===== src/rtl/quad_decoder_x.sv =====
`default_nettype none
// ============================================================================
//  Module   : quad_decoder_x
//  Purpose  : Quadrature encoder interface for one motor axis. Synchronises
//             and deglitches the A/B/Z pins, tracks the Gray phase in an FSM,
//             counts x1/x2/x4 steps into a wrapping position register, zeroes
//             the position on an index pulse and flags illegal double jumps.
//  Ports    :
//    clk         in   1      clock
//    reset_n     in   1      asynchronous active-low reset
//    a, b        in   1      asynchronous quadrature inputs
//    z           in   1      asynchronous index input
//    mode        in   2      00=x4, 01=x2, 10=x1, 11=x4
//    index_en    in   1      allow index pulse to zero the count
//    cnt_clr     in   1      synchronous clear of count and index_seen
//    err_clr     in   1      synchronous clear of err, releases ERR state
//    count       out  CNT_W  position, two's complement, wraps
//    dir         out  1      direction of last counted step (1=fwd)
//    step        out  1      one-cycle pulse per counted step
//    err         out  1      sticky illegal-transition flag
//    index_seen  out  1      sticky: index zeroing has occurred
//  Revision : 1.0 - initial release
// ============================================================================
module quad_decoder_x #(
    parameter int CNT_W       = 16,
    parameter int SYNC_STAGES = 2,
    parameter int FILT_LEN    = 3
) (
    input  logic             clk,
    input  logic             reset_n,
    input  logic             a,
    input  logic             b,
    input  logic             z,
    input  logic [1:0]       mode,
    input  logic             index_en,
    input  logic             cnt_clr,
    input  logic             err_clr,
    output logic [CNT_W-1:0] count,
    output logic             dir,
    output logic             step,
    output logic             err,
    output logic             index_seen
);

    localparam int RUN_W    = (FILT_LEN < 2) ? 1 : $clog2(FILT_LEN + 1);
    localparam int SETTLE   = SYNC_STAGES + FILT_LEN;
    localparam int SETTLE_W = $clog2(SETTLE + 1);

    localparam logic [RUN_W-1:0]    RUN_LAST    = RUN_W'(FILT_LEN - 1);
    localparam logic [SETTLE_W-1:0] SETTLE_LAST = SETTLE_W'(SETTLE);

    typedef enum logic [2:0] {
        ST_INIT = 3'd0,
        ST_S00  = 3'd1,
        ST_S01  = 3'd2,
        ST_S11  = 3'd3,
        ST_S10  = 3'd4,
        ST_ERR  = 3'd5
    } state_t;

    // ------------------------------------------------------------------------
    // Pin conditioning: bit 2 = a, bit 1 = b, bit 0 = z
    // ------------------------------------------------------------------------
    logic [2:0] raw;
    logic [2:0] filt;

    assign raw = {a, b, z};

    for (genvar gi = 0; gi < 3; gi++) begin : g_pin
        logic [SYNC_STAGES-1:0] sync_sr;
        logic [RUN_W-1:0]       run;
        logic                   filt_bit;

        // The run counter only advances while the synchronised pin disagrees
        // with the filtered value; any agreement restarts it, so a level must
        // persist FILT_LEN consecutive cycles before it is accepted.
        always_ff @(posedge clk or negedge reset_n) begin
            if (!reset_n) begin
                sync_sr  <= '0;
                run      <= '0;
                filt_bit <= 1'b0;
            end else begin
                sync_sr <= {sync_sr[SYNC_STAGES-2:0], raw[gi]};
                if (sync_sr[SYNC_STAGES-1] == filt_bit) begin
                    run <= '0;
                end else if (run == RUN_LAST) begin
                    filt_bit <= sync_sr[SYNC_STAGES-1];
                    run      <= '0;
                end else begin
                    run <= run + RUN_W'(1);
                end
            end
        end

        assign filt[gi] = filt_bit;
    end

    // ------------------------------------------------------------------------
    // Phase helpers
    // ------------------------------------------------------------------------
    function automatic state_t phase_state(input logic [1:0] p);
        case (p)
            2'b00:   return ST_S00;
            2'b01:   return ST_S01;
            2'b11:   return ST_S11;
            default: return ST_S10;
        endcase
    endfunction

    // Ring position of a phase state: S00=0, S01=1, S11=2, S10=3.
    function automatic logic [1:0] state_pos(input state_t s);
        case (s)
            ST_S01:  return 2'd1;
            ST_S11:  return 2'd2;
            ST_S10:  return 2'd3;
            default: return 2'd0;
        endcase
    endfunction

    // lo is the ring position the transition starts from when viewed in the
    // forward direction. x2 counts the 1<->2 and 3<->0 edges (odd lo), x1
    // counts only the 3<->0 edge.
    function automatic logic is_counted(input logic [1:0] lo, input logic [1:0] md);
        case (md)
            2'b01:   return lo[0];
            2'b10:   return (lo == 2'd3);
            default: return 1'b1;
        endcase
    endfunction

    logic [1:0] ph;
    logic [1:0] cur_pos;
    logic [1:0] new_pos;
    logic [1:0] delta;

    assign ph      = filt[2:1];
    // Gray-to-binary turns the filtered phase into its ring position.
    assign new_pos = {ph[1], ph[1] ^ ph[0]};

    // ------------------------------------------------------------------------
    // Phase FSM
    // ------------------------------------------------------------------------
    state_t              state;
    state_t              state_nxt;
    logic [SETTLE_W-1:0] settle;
    logic [SETTLE_W-1:0] settle_nxt;
    logic                err_set;
    logic                step_fwd;
    logic                step_rev;

    assign cur_pos = state_pos(state);
    assign delta   = new_pos - cur_pos;

    always_ff @(posedge clk or negedge reset_n) begin
        if (!reset_n) begin
            state  <= ST_INIT;
            settle <= '0;
        end else begin
            state  <= state_nxt;
            settle <= settle_nxt;
        end
    end

    always_comb begin
        state_nxt  = state;
        settle_nxt = settle;
        err_set    = 1'b0;
        step_fwd   = 1'b0;
        step_rev   = 1'b0;
        case (state)
            ST_INIT: begin
                // Let the synchronisers and filters fill before trusting ph.
                if (settle == SETTLE_LAST) begin
                    state_nxt = phase_state(ph);
                end else begin
                    settle_nxt = settle + SETTLE_W'(1);
                end
            end
            ST_ERR: begin
                if (err_clr) begin
                    state_nxt = phase_state(ph);
                end
            end
            default: begin
                case (delta)
                    2'd1: begin
                        state_nxt = phase_state(ph);
                        step_fwd  = is_counted(cur_pos, mode);
                    end
                    2'd3: begin
                        state_nxt = phase_state(ph);
                        step_rev  = is_counted(new_pos, mode);
                    end
                    2'd2: begin
                        state_nxt = ST_ERR;
                        err_set   = 1'b1;
                    end
                    default: begin
                    end
                endcase
            end
        endcase
    end

    // ------------------------------------------------------------------------
    // Position, index and status registers
    // ------------------------------------------------------------------------
    logic z_prev;
    logic index_hit;

    assign index_hit = index_en & filt[0] & ~z_prev & (state == ST_S00);

    always_ff @(posedge clk or negedge reset_n) begin
        if (!reset_n) begin
            count      <= '0;
            dir        <= 1'b0;
            step       <= 1'b0;
            err        <= 1'b0;
            index_seen <= 1'b0;
            z_prev     <= 1'b0;
        end else begin
            z_prev <= filt[0];

            if (err_set) begin
                err <= 1'b1;
            end else if (err_clr) begin
                err <= 1'b0;
            end

            step <= 1'b0;
            if (cnt_clr) begin
                count      <= '0;
                index_seen <= 1'b0;
            end else if (index_hit) begin
                count      <= '0;
                index_seen <= 1'b1;
            end else if (step_fwd) begin
                count <= count + CNT_W'(1);
                dir   <= 1'b1;
                step  <= 1'b1;
            end else if (step_rev) begin
                count <= count - CNT_W'(1);
                dir   <= 1'b0;
                step  <= 1'b1;
            end
        end
    end

endmodule
`default_nettype wire

===== config.mk =====
export PLATFORM = ihp-sg13g2
export DESIGN_NAME = quad_decoder_x
export DESIGN_NICKNAME = d
export VERILOG_FILES = /design/src/rtl/quad_decoder_x.sv
export SDC_FILE = /design/constraint.sdc
export NUM_CORES = 1
export LEC_CHECK = 0
export BUFFER_PORTS_ARGS = -buffer_cell sg13g2_buf_4
export CAP_MARGIN = 20
export CORE_MARGIN = 20
export CORE_UTILIZATION = 55
export DETAILED_ROUTE_END_ITERATION = 8
export PLACE_DENSITY = 0.77
export SYNTH_ARGS = -nofsm -noshare
export SYNTH_HDL_FRONTEND = slang
export SYNTH_SLANG_ARGS = --single-unit

===== constraint.sdc =====
create_clock -name clk -period 1.9 [get_ports clk]
set_clock_uncertainty 0.2 [all_clocks]
set_input_delay 0.095 -clock clk [delete_from_list [all_inputs] [get_ports clk]]
set_output_delay 0.095 -clock clk [all_outputs]
set_load 0.05 [all_outputs]

## Word-level counts from Yosys, hierarchy flattened

Index checks and enable logic that the tools add are counted.

- ROM bits: 0
- Input bits: 10
- Memories: 0
- Logic and storage cells: 107
- Bits in registers: 42
- Output and inout port bits: 20
- Bits in latches: 0
- Memory bits (writable): 0

- Reduce and logical (&&, ||, !) cells: 15
- $lt $le $gt $ge: 0
- $mul: 0
- Mux-type cells: 34
- Div/mod/pow operators: 0
- Eq/ne operators: 23
- Shifts and indexed selects: 0
- $add $sub $neg: 7
- Bitwise logic cells: 11

Operator list:

| kind | count |
|---|---|
| 2-to-1 mux 16 bit | 4 |
| == test 2 bit (second input constant) | 9 |
| adder 16 x 1 -> 16 bit (second input constant) | 1 |
| 2-to-1 mux 1 bit | 16 |
| subtractor 16 x 1 -> 16 bit (second input constant) | 1 |
| 2-to-1 mux 2 bit | 6 |
| case mux 3 bit (2 select lines) | 2 |
| == test 3 bit (second input constant) | 3 |
| case mux 3 bit (3 select lines) | 1 |
| AND reduction 2 bit | 4 |
| nonzero test 4 bit | 2 |
| inverter 1 bit | 7 |
| adder 2 x 1 -> 2 bit (second input constant) | 3 |
| == test 2 x 1 -> 1 bit (second input constant) | 3 |
| == test 3 x 2 -> 1 bit (second input constant) | 2 |
| 2-to-1 mux 3 bit | 2 |
| case mux 2 bit (3 select lines) | 1 |
| AND reduction 3 bit | 2 |
| nonzero test 2 bit | 3 |
| inequality test 2 bit (second input constant) | 2 |
| case mux 1 bit (2 select lines) | 2 |
| OR reduction 2 bit | 2 |
| adder 3 x 1 -> 3 bit (second input constant) | 1 |
| bitwise AND 1 bit | 3 |
| other kinds (6) | 8 |

## Logic depth before layout (Yosys ltp)

Gate-level depths: netlist of run 1.

- Depth after elaboration: 10
- Depth in mapped cells: 11
- Depth with buffers taken out: 7

## Worst setup path after synthesis of run 1

Ideal clock, no wire load.

- Path type: reg-to-reg
- From: reg count[0]
- To: reg count[13]
- Required time: 1.576 ns
- Arrival time: 1.388 ns
- Period minus slack after synthesis: 1.712 ns
- Cell stages (with the launch flop): 8
- Setup slack: 0.188 ns
- Setup time: 0.124 ns
- Path buffers: 0
- Cells stage by stage: dfrbpq_1 and4_1 nand4_1 or2_1 or4_1 mux2_1 or3_1 a21oi_1

- Longest elaborated chain between the ends: 5
- Elaborated cells on any way between the ends: 6
- Those cells by class: 2 x add/sub; 4 x mux

RTL lines:

| what | line | source |
|---|---|---|
| start: declaration | 38 | `output logic [CNT_W-1:0] count,` |
| start signal: assignment | 238 | `count <= count + CNT_W'(1);` |
| start signal: assignment | 242 | `count <= count - CNT_W'(1);` |
| subtractor 16 x 1 -> 16 bit | 242 |  |
| 2-to-1 mux 16 bit | 241 | `end else if (step_rev) begin` |
| 2-to-1 mux 16 bit (*) | 237 | `end else if (step_fwd) begin` |
| 2-to-1 mux 16 bit (*) | 234 | `end else if (index_hit) begin` |
| 2-to-1 mux 16 bit (*) | 231 | `if (cnt_clr) begin` |

Mark *: on every way between the ends. The rest lies on a longest branch, timed or not. The select of a mux whose other input is x is not followed.
A chain may end at the register's enable or synchronous reset.

## Final worst setup path of run 1

- From: reg state[1]
- To: reg count[4]

- Longest elaborated chain between the ends: 9
- Elaborated cells on any way between the ends: 22
- Those cells by class: 1 x add/sub; 8 x eq/ne; 9 x mux; 1 x bitwise; 3 x reduce/logical

RTL lines:

| what | line | source |
|---|---|---|
| start: declaration | 143 | `state_t state;` |
| start signal: assignment | 159 | `state <= state_nxt;` |
| == test 3 bit / == test 3 x 2 -> 1 bit (equally long branches) | 112 | `case (s)` |
| case mux 2 bit (3 select lines) | 112 |  |
| subtractor 2 bit / == test 2 bit (equally long branches) | 152, 126 |  |
| == test 2 x 1 -> 1 bit / case mux 1 bit (2 select lines) (equally long branches) | 185, 124 |  |
| 2-to-1 mux 1 bit | 185 | `case (delta)` |
| 2-to-1 mux 1 bit | 170 | `case (state)` |
| 2-to-1 mux 16 bit | 237 |  |
| 2-to-1 mux 16 bit | 234 |  |
| 2-to-1 mux 16 bit | 231 |  |

Several ways; a longest one is shown, not always the timed one.

==> summary.md, run 1 <==
| Metric | Value |
|---|---|
| Initial DRC Count | `around 160` |
| Cells after Synth | `282` |
| Worst vdd ir | `6950 µV` |
| Routed WL | `7610 µm` |
| Max-fanout violation count | `0` |
| Critical path buffer and inverter count | `2` |
| Final hold viol count | `2` |
| Setup Buffers After CTS | `0` |
| Longest Clk Path Bufs | `2` |
| Final slew viol count | `0` |
| Total power | `4.33 mW` |
| Number of remaining DRC errors | `0` |
| Fin crit share | `a little over nine tenths` |
| Clock Latency Late Sink | `0.23 ns` |
| Core area | `7800 µm²` |
| Count of state elements after synthesis | `42` |
| WL/cell | `21.9 µm` |
| Hold Path Class | `reg -> reg` |
| CP peak stage delay | `0.25 ns` |
| YS warnings | `1` |
| Ratio of cells with drive above 1 in the final layout | `between 10% and 20%` |
| Failing checks | `hold timing` |
| Die area | `17000 µm²` |
| Worst-Margin Slew | `0.243 ns` |
| GPL Wtd Cong | `0.496` |
| Largest net degree at the start of global routing | `9` |
| Achievable frequency | `around 0.56 GHz` |
| Layout Cells excl Fill | `347` |
| CTS tree | `done` |
| Tap cells | `0` |
| Routed Antenna Nets | `0` |
| TritonCTS buffer count | `9` |
| Outcome | `complete, but fails checks` |
| Critical Path AT | `1.71 ns` |
| CTS H-tree depth | `3` |
| Total grt overflow | `0` |
| CP top delay family | `compound AO/OA/AOI/OAI gates` |
| Crit start category | `flop` |
| Area of the multi-input gates | `2140 µm²` |
| Worst hold margin | `-0.00131 ns` |
| Setup violators final | `0` |
| Setup TNS | `0 ns` |
| Tmin final | `between 1.5 and 2 ns` |
| DR pass1 iterations | `4` |
| Fillers | `about 380` |
| Sequential-to-total area share from yosys stat | `45.9%` |
| DP Cell Count | `approximately 330` |
| Worst setup margin | `between 0.1 and 0.15 ns` |
| Ant diodes | `0` |
| Die Ht | `130 µm` |
| Vias | `2102` |
| Pre-CTS WS | `0.0897 ns` |
| # IOs | `30` |
| Site Rows | `23` |
| First-pass GRT wire length | `12600 µm` |
| Max FO, Critical Path | `8` |
| Detailed Place HPWL | `5840 µm` |
| Power density over cell area | `822 nW/µm²` |
| I/O Buffers | `29` |
| Vias per inst | `6.06` |
| Synth Area per Inst | `15.9 µm²` |
| RSZ-0062 raised after global routing | `false` |
| Area growth syn-to-layout | `17.5%` |
| Crit-path cells | `buf_2 > nor2b_1 > a221oi_1 > a221oi_1 > or3_1 > buf_2 > a21oi_1 > xnor2_1 > nor2_1` |
| Die width | `130 µm` |
| Clock sinks | `between 40 and 50` |
| Syn Nets | `292` |
| Yosys cell types | `31` |
| Kind of critical path | `reg -> reg` |
| # nets final | `between 300 and 400` |
| Initial antenna violation count | `0` |
| LEAKAGE | `roughly 190 nW` |
| Sequential cell area | `2060 µm²` |
| CP required | `1.81 ns` |
| Main synth FF type | `dfrbpq_1` |
| GRT Total Usage | `about 6.4%` |
| Number of global-route vias before repair | `2136` |
| Worst slew margin | `90.3%` |
| Initial Utilization | `57.5%` |
| Slowest-stage cell, CP | `or3_1` |
| Maximum Capacitance Violations | `0` |
| Mapped Area | `4490 µm²` |
| Clk root buf | `buf_4` |
| Clock-pin slew reported for the worst setup and hold paths after clock tree synthesis | `0.05 ns` |
| Worst setup EP type | `flop` |
==> layer usage <==
layer | vias to the layer above | wire length, µm | GRT usage, %
Metal1 | 1145 | - | -
Metal2 | 926 | 3970 | 16.6
Metal3 | 31 | 3440 | 9.89
Metal4 | 0 | 202 | 0
Metal5 | - | 0 | 0
==> flip-flops by register name (all words and copies together) (netlist names) <==
register and flops:
count 16, g_pin.run 6, g_pin.sync_sr 6, g_pin.filt_bit 3, settle 3, state 3, dir 1, err 1
index_seen 1, step 1, z_prev 1
==> where the power goes <==
part	switching (mW)	internal, mW
logic	1.16	0.903
clock network	0.203	0.183
registers	0.238	1.65
==> synth_stat cells (all sizes together), types with 3 or more instances <==
library cell	n	area, µm²
mux2	10	181
a221oi	5	72.6
nand3b	3	38.1
or2	7	63.5
nand3	6	54.4
nor3	17	161
a22oi	4	43.4
a21oi	23	214
nor2	30	218
nand2	7	50.8
nor4	5	54.4
nor2b	8	72.6
xnor2	15	218
o21ai	27	245
dfrbpq	42	2060
buf	20	200
or4	7	102
or3	11	140
and4	4	58.1
nand2b	5	45.4
inv	18	98.0
==> kinds of logic (layout without fill, tap and decap cells) <==
family	count (synthesis)	count (layout)	synth area share, %
AND/OR/NAND/NOR	115	115	24.8
AO/OA/AOI/OAI	60	60	13.1
flip-flops	42	42	45.9
buffers and inverters	38	103	6.63
XOR/XNOR	17	17	5.50
multiplexers	10	10	4.05
==> stage by stage <==
| step | utilization, % | area (µm²) |
|---|---|---|
| floorplan | - | 4490 |
| global placement | 63.8 | 4980 |
| detailed placement | 63.8 | 4980 |
| CTS | 67.3 | 5250 |
| global route | 67.5 | 5270 |
| finish | 67.5 | 5270 |
==> timing repair <==
| item | 4_1_cts | 5_1_grt |
|---|---|---|
| endpoints found under the setup margin | 0 | 8 |
| hold endpoints to repair | 10 | 0 |
| gates resized for setup | 0 | 4 |
| hold buffers | 7 | 0 |
==> path summary, 6_finish.rpt <==
path	start	end	slack [ns]	cells after the start
max	state[1]	count[4]	0.10	9
min	g_pin[1].sync_sr[0]	g_pin[1].sync_sr[1]	-0.001	0
max reg2reg	state[1]	count[4]	0.10	9
min reg2reg	g_pin[1].sync_sr[0]	g_pin[1].sync_sr[1]	-0.001	0
max in group asynchronous	reset_n	g_pin[0].sync_sr[0]	0.79	4
min in group asynchronous	reset_n	g_pin[1].filt_bit	0.25	2
==> cells in the final DEF, fill, tap and decap left out, types with 8 or more instances in the layout <==
cell / count
dfrbpq_1: 40
buf_4: 38
nor2_1: 30
buf_1: 28
o21ai_1: 27
inv_1: 24
a21oi_1: 22
nor3_1: 16
xnor2_1: 15
or3_1: 11
mux2_1: 10
nor2b_1: 8
==> final cells by class <==
type / instances / share of cell area (%)
multi-input cells: 202 / 40.6
flip-flops and latches: 42 / 39.1
repair buffers: 70 / 15.3
clock buffers: 9 / 2.48
inverters: 18 / 1.86
clock inverters: 6 / 0.620
Note: power is estimated with default switching activity, not from simulation.
==> inputs of run 2 (changes only) <==
Settings changed: CORE_UTILIZATION 55 to 45, PLACE_DENSITY 0.77 to not set.
==> run 2 against run 1 <==
  * The flow now finishes without violations
  * Die area rose by 15%
  * Critical path depth is 1 lower
  * Fmax grew 1.4%
  * Register-to-register slack gained 0.03 ns
  * Routed wire length rose by 6.0%
==> summary.md, run 2 (synthesis gave the netlist of run 1 again) <==
| Metric | Value |
|---|---|
| Outcome | `complete, no violations` |
| Combinational Power Share | `47.8%` |
| # IOs | `30` |
| Capture point of the worst reg-to-reg path | `count[15]` |
| Crit start category | `flop` |
| Number of remaining DRC errors | `0` |
| Hold Path Class | `in -> reg` |
| Initial Utilization | `47.8%` |
| Routed WL | `slightly above 8000 µm` |
| Site Rows | `25` |
| Top reg by flops | `count` |
| DP Cell Count | `326` |
| I/O Buffers | `29` |
| Max FFs per register | `16` |
| CP top delay family | `simple AND/OR/NAND/NOR gates` |
| Fillers | `542` |
| First-pass GRT wire length | `13200 µm` |
| Setup violators final | `0` |
| Max-fanout violation count | `0` |
| # nets final | `360` |
| Area growth syn-to-layout | `18.5%` |
| Detailed Place HPWL | `6110 µm` |
| Register share of total power | `a little over two fifths` |
| R2R setup slack | `0.13 ns` |
| Clk root buf | `buf_4` |
| Ant diodes | `0` |
| LEAKAGE | `roughly 280 nW` |
| Sw frac | `37.0%` |
| CTS H-tree depth | `3` |
| Power density over cell area | `817 nW/µm²` |
| Tmin final | `1.77 ns` |
| Worst flop-to-flop path startpoint | `g_pin[1].filt_bit` |
| TritonCTS buffer count | `9` |
| Achievable frequency | `0.564 GHz` |
| Worst hold margin | `0.0271 ns` |
| RSZ-0062 raised after global routing | `false` |
| Clock-pin slew reported for the worst setup and hold paths after clock tree synthesis | `0.05 ns` |
| Internal power | `2.74 mW` |
| Most common cell after layout, fill and taps aside | `dfrbpq_1` |
| Final hold viol count | `0` |
| Slowest-stage cell, CP | `or3_2` |
| Total grt overflow | `0` |
| GPL Wtd Cong | `0.481` |
| Setup TNS | `0 ns` |
| Die area | `slightly below 20000 µm²` |
| Clk pwr share | `9.0%` |
| Worst vdd ir | `11000 µV` |
| Ratio of cells with drive above 1 in the final layout | `between 10% and 20%` |
| Clock Latency Late Sink | `between 0.2 and 0.25 ns` |
| Tap cells | `0` |
| Die width | `140 µm` |
| Core area | `9390 µm²` |
| CP peak stage delay | `~0.25 ns` |
| Layout Cells excl Fill | `~350` |
| Number of global-route vias before repair | `2226` |
| Longest Clk Path Bufs | `2` |
| Critical path buffer and inverter count | `1` |
| DR pass1 iterations | `4` |
| Crit-path cells | `buf_1 > mux2_1 > a221oi_1 > a221oi_1 > or3_2 > or4_1 > and3_1 > nor3_2` |
| Clock sinks | `42` |
| Hold Startpoint | `index_en` |
| Kind of critical path | `reg -> reg` |
| Worst-Margin Slew | `0.329 ns` |
| Biggest regs | `count (16), g_pin.run (6), g_pin.sync_sr (6)` |
| Most frequent cells in the layout | `dfrbpq_1, buf_4, buf_1` |
| Initial antenna violation count | `0` |
| Worst slew margin | `86.9%` |
| Vias per inst | `6.09` |
| CTS tree | `done` |
| Vias | `2156` |
| Maximum Capacitance Violations | `0` |
| Critical Path AT | `approximately 1.7 ns` |
| Worst R2R Path Depth | `8` |
| Max FO, Critical Path | `8` |
| Worst setup EP type | `flop` |
| Final slew viol count | `0` |
| Hold Path Cell Cnt | `5` |
| Die Ht | `140 µm` |
| GRT Total Usage | `5.89%` |
| Psw | `1.60 mW` |
| WL/cell | `22.8 µm` |
| Initial DRC Count | `124` |
| Hold Path End | `index_seen` |
| Most common cell on crit path | `a221oi_1` |
| Largest net degree at the start of global routing | `9` |
| Routed Antenna Nets | `0` |
| CP required | `1.80 ns` |
| Fin crit share | `93.4%` |
[run 2: metal layers]
layer / track usage, % / wire length (µm) / part of all wire [%] / vias to the layer above
Metal1: - / - / - / 1158
Metal2: 14.7 / 4310 / 53 / 946
Metal3: 9.46 / 3490 / 43 / 50
Metal4: 0 / 236 / 2.9 / 2
Metal5: 0 / 24 / 0.30 / -
[run 2: worst max path at each step]
stage / cells after the start / from / slack, ns / end
2_1_floorplan: 7 / count[0] / 0.19 / count[13]
3_3_place_gp: 9 / state[0] / 0.14 / count[7]
3_5_place_dp: 9 / g_pin[1].filt_bit / 0.07 / count[8]
4_1_cts: 9 / g_pin[1].filt_bit / 0.06 / count[8]
5_1_grt: 7 / count[2] / 0.01 / count[13]
6_report: 8 / g_pin[1].filt_bit / 0.13 / count[15]
[run 2: timing repair]
item	in CTS	in global routing
hold buffers	9	0
hold endpoints to repair	14	0
setup endpoints to repair	0	11
setup buffers	0	4
gates resized for setup	0	5
[run 2: area by class of cell]
type / count / area [µm²] / share of cell area, %
clock buffers: 9 / 131 / 2.46
repair buffers: 77 / 864 / 16.3
flip-flops and latches: 42 / 2060 / 38.7
inverters: 18 / 98.0 / 1.84
multi-input cells: 202 / 2130 / 40.1
clock inverters: 6 / 32.7 / 0.615
[run 2: power by group through the flow]
| stage | combinational [mW] | sequential, mW | clock, mW |
|---|---|---|---|
| finish | 2.07 | 1.88 | 0.389 |
| global route | 2.29 | 1.92 | 0.433 |
| CTS | 2.04 | 1.88 | 0.402 |
| detailed placement | 2.02 | 1.89 | 0 |
| global placement | 1.98 | 1.88 | 0 |
| floorplan | 1.36 | 2.05 | 0 |
[run 2: per-stage QoR]
stage	cell area [µm²]	utilization, %	setup WS, ns	power [mW]
after global placement	4960	52.9	0.136	3.86
after floorplan	4490	-	0.188	3.41
after detailed placement	4960	52.9	0.0718	3.91
final	5310	56.6	0.126	4.34
after CTS	5270	56.2	0.0619	4.32
after global routing	5310	56.6	0.0140	4.64
[run 2: tightest hold or removal path: stages]
cell and delay [ns]:
buf_4 0.06, nor2b_1 0.07, and4_1 0.12, nor2_1 0.06, nor2_1 0.03
==> inputs of run 3 (changes only) <==
Settings changed: HOLD_SLACK_MARGIN set to 0.12.
==> run 3 against run 2 <==
  * Register-to-register slack about the same
  * Total power increased by 3.0%
  * Final area increased by 4.3%
  * Clock power about the same
  * Largest power group unchanged
==> summary.md, run 3 (synthesis gave the netlist of run 1 again) <==
| Metric | Value |
|---|---|
| Outcome | `complete, no violations` |
| Number of remaining DRC errors | `0` |
| Final hold viol count | `0` |
| DP Cell Count | `326` |
| Initial DRC Count | `~140` |
| Die width | `140 µm` |
| RSZ-0062 raised after global routing | `false` |
| Setup violators final | `0` |
| Total grt overflow | `0` |
| Clk root buf | `buf_4` |
| Worst flop-to-flop path startpoint | `g_pin[1].filt_bit` |
| Core area | `between 9000 and 10000 µm²` |
| Vias per inst | `6.01` |
| Top reg by flops | `count` |
| Tap cells | `0` |
| Largest net degree at the start of global routing | `9` |
| Vias | `about 2200` |
| Die Ht | `140 µm` |
| WL/cell | `22.6 µm` |
| CTS H-tree depth | `3` |
| Worst slew margin | `87.1%` |
| I/O Buffers | `29` |
| Kind of critical path | `reg -> reg` |
| Setup crit start | `g_pin[1].filt_bit` |
| Clock Latency Late Sink | `~0.23 ns` |
| GRT Total Usage | `6.12%` |
| Area growth syn-to-layout | `23.6%` |
| Worst vdd ir | `11000 µV` |
| Biggest regs | `count (16), g_pin.run (6), g_pin.sync_sr (6)` |
| Crit start category | `flop` |
| Maximum Capacitance Violations | `0` |
| Worst R2R Path Depth | `8` |
| Final slew viol count | `0` |
| CTS tree | `done` |
| Initial antenna violation count | `0` |
| Hold Path Class | `reg -> reg` |
| Power density over cell area | `807 nW/µm²` |
| Layout Cells excl Fill | `368` |
| Most common cell after layout, fill and taps aside | `dfrbpq_1` |
| Ant diodes | `0` |
| DR pass1 iterations | `4` |
| Number of global-route vias before repair | `2298` |
| Tmin final | `roughly 1.8 ns` |
| CP required | `~1.8 ns` |
| Clock sinks | `42` |
| Routed Antenna Nets | `0` |
| Clock-pin slew reported for the worst setup and hold paths after clock tree synthesis | `0.04 ns` |
| Detailed Place HPWL | `6110 µm` |
| Achievable frequency | `0.563 GHz` |
| # IOs | `30` |
| Crit path to | `count[15]` |
| TritonCTS buffer count | `9` |
| Max-fanout violation count | `0` |
| Max FFs per register | `16` |
| Ratio of cells with drive above 1 in the final layout | `roughly an eighth` |
| First-pass GRT wire length | `13800 µm` |
| Critical Path AT | `1.68 ns` |
| Worst setup margin | `roughly 0.12 ns` |
| Longest Clk Path Bufs | `2` |
| Worst-Margin Slew | `0.324 ns` |
| Pre-CTS WS | `0.0718 ns` |
| LEAKAGE | `270 nW` |
| # nets final | `374` |
| GPL Wtd Cong | `0.481` |
| Die area | `roughly 20000 µm²` |
| Initial Utilization | `47.8%` |
| Max FO, Critical Path | `8` |
| R2R setup slack | `0.12 ns` |
| Worst setup EP type | `flop` |
| Setup TNS | `0 ns` |
| Capture point of the worst reg-to-reg path | `count[15]` |
| Most frequent cells in the layout | `dfrbpq_1, buf_4, buf_1` |
| Fin crit share | `93.5%` |
| Worst hold margin | `between 0.1 and 0.15 ns` |
| Routed WL | `8320 µm` |
| Site Rows | `25` |
run 3: cell count changes in the layout (fill, tap and decap cells not counted), sizes merged:
| cell | before | now |
|---|---|---|
| dlygate4sd3 | 9 | 23 |
run 3: area by class of cell:
type,count,area (µm²)
multi-input cells,202,2130
inverters,18,98.0
fillers,530,3850
repair buffers,91,1090
clock inverters,6,32.7
clock buffers,9,131
flip-flops and latches,42,2060
run 3: layer usage:
metal   track usage (%)  wire [µm]
Metal2             15.6       4500
Metal4                0        204
Metal3             9.61       3620
Metal5                0          0
run 3: how the worst min path moves through the flow:
stage / startpoint / to / slack (ns) / cells past startpoint
after floorplan: z / g_pin[0].sync_sr[0] / -0.07 / 0
after global placement: g_pin[2].sync_sr[0] / g_pin[2].sync_sr[1] / -0.01 / 0
after detailed placement: g_pin[2].sync_sr[0] / g_pin[2].sync_sr[1] / -0.02 / 0
after CTS: z / g_pin[0].sync_sr[0] / 0.12 / 2
after global routing: g_pin[1].sync_sr[1] / g_pin[1].filt_bit / 0.14 / 1
final: dir / dir / 0.12 / 2
run 3: timing repair:
action / CTS / global route
resized for setup: 0 / 5
setup buffers: 0 / 4
hold buffers: 22 / 1
hold endpoints to repair: 33 / 1
endpoints found under the setup margin: 0 / 11
run 3: critical path, stage by stage, from the launching register on:
cell and delay [ns]:
dfrbpq_1 0.23, buf_1 0.14, mux2_1 0.13, a221oi_1 0.17
a221oi_1 0.12, or3_2 0.25, or4_1 0.23, and3_1 0.10
nor3_2 0.08
run 3: power by group:
group / switching [mW] / internal, mW
clock: 0.207 / 0.183
combinational: 1.19 / 1.02
sequential: 0.228 / 1.65
run 3: stage by stage:
stage                     utilization, %  instance area [µm²]  total power, mW
after floorplan                        -                 4490             3.41
after global placement              52.9                 4960             3.86
after detailed placement            52.9                 4960             3.91
after CTS                           58.4                 5490             4.44
after global routing                59.0                 5540             4.78
final                               59.0                 5540             4.47
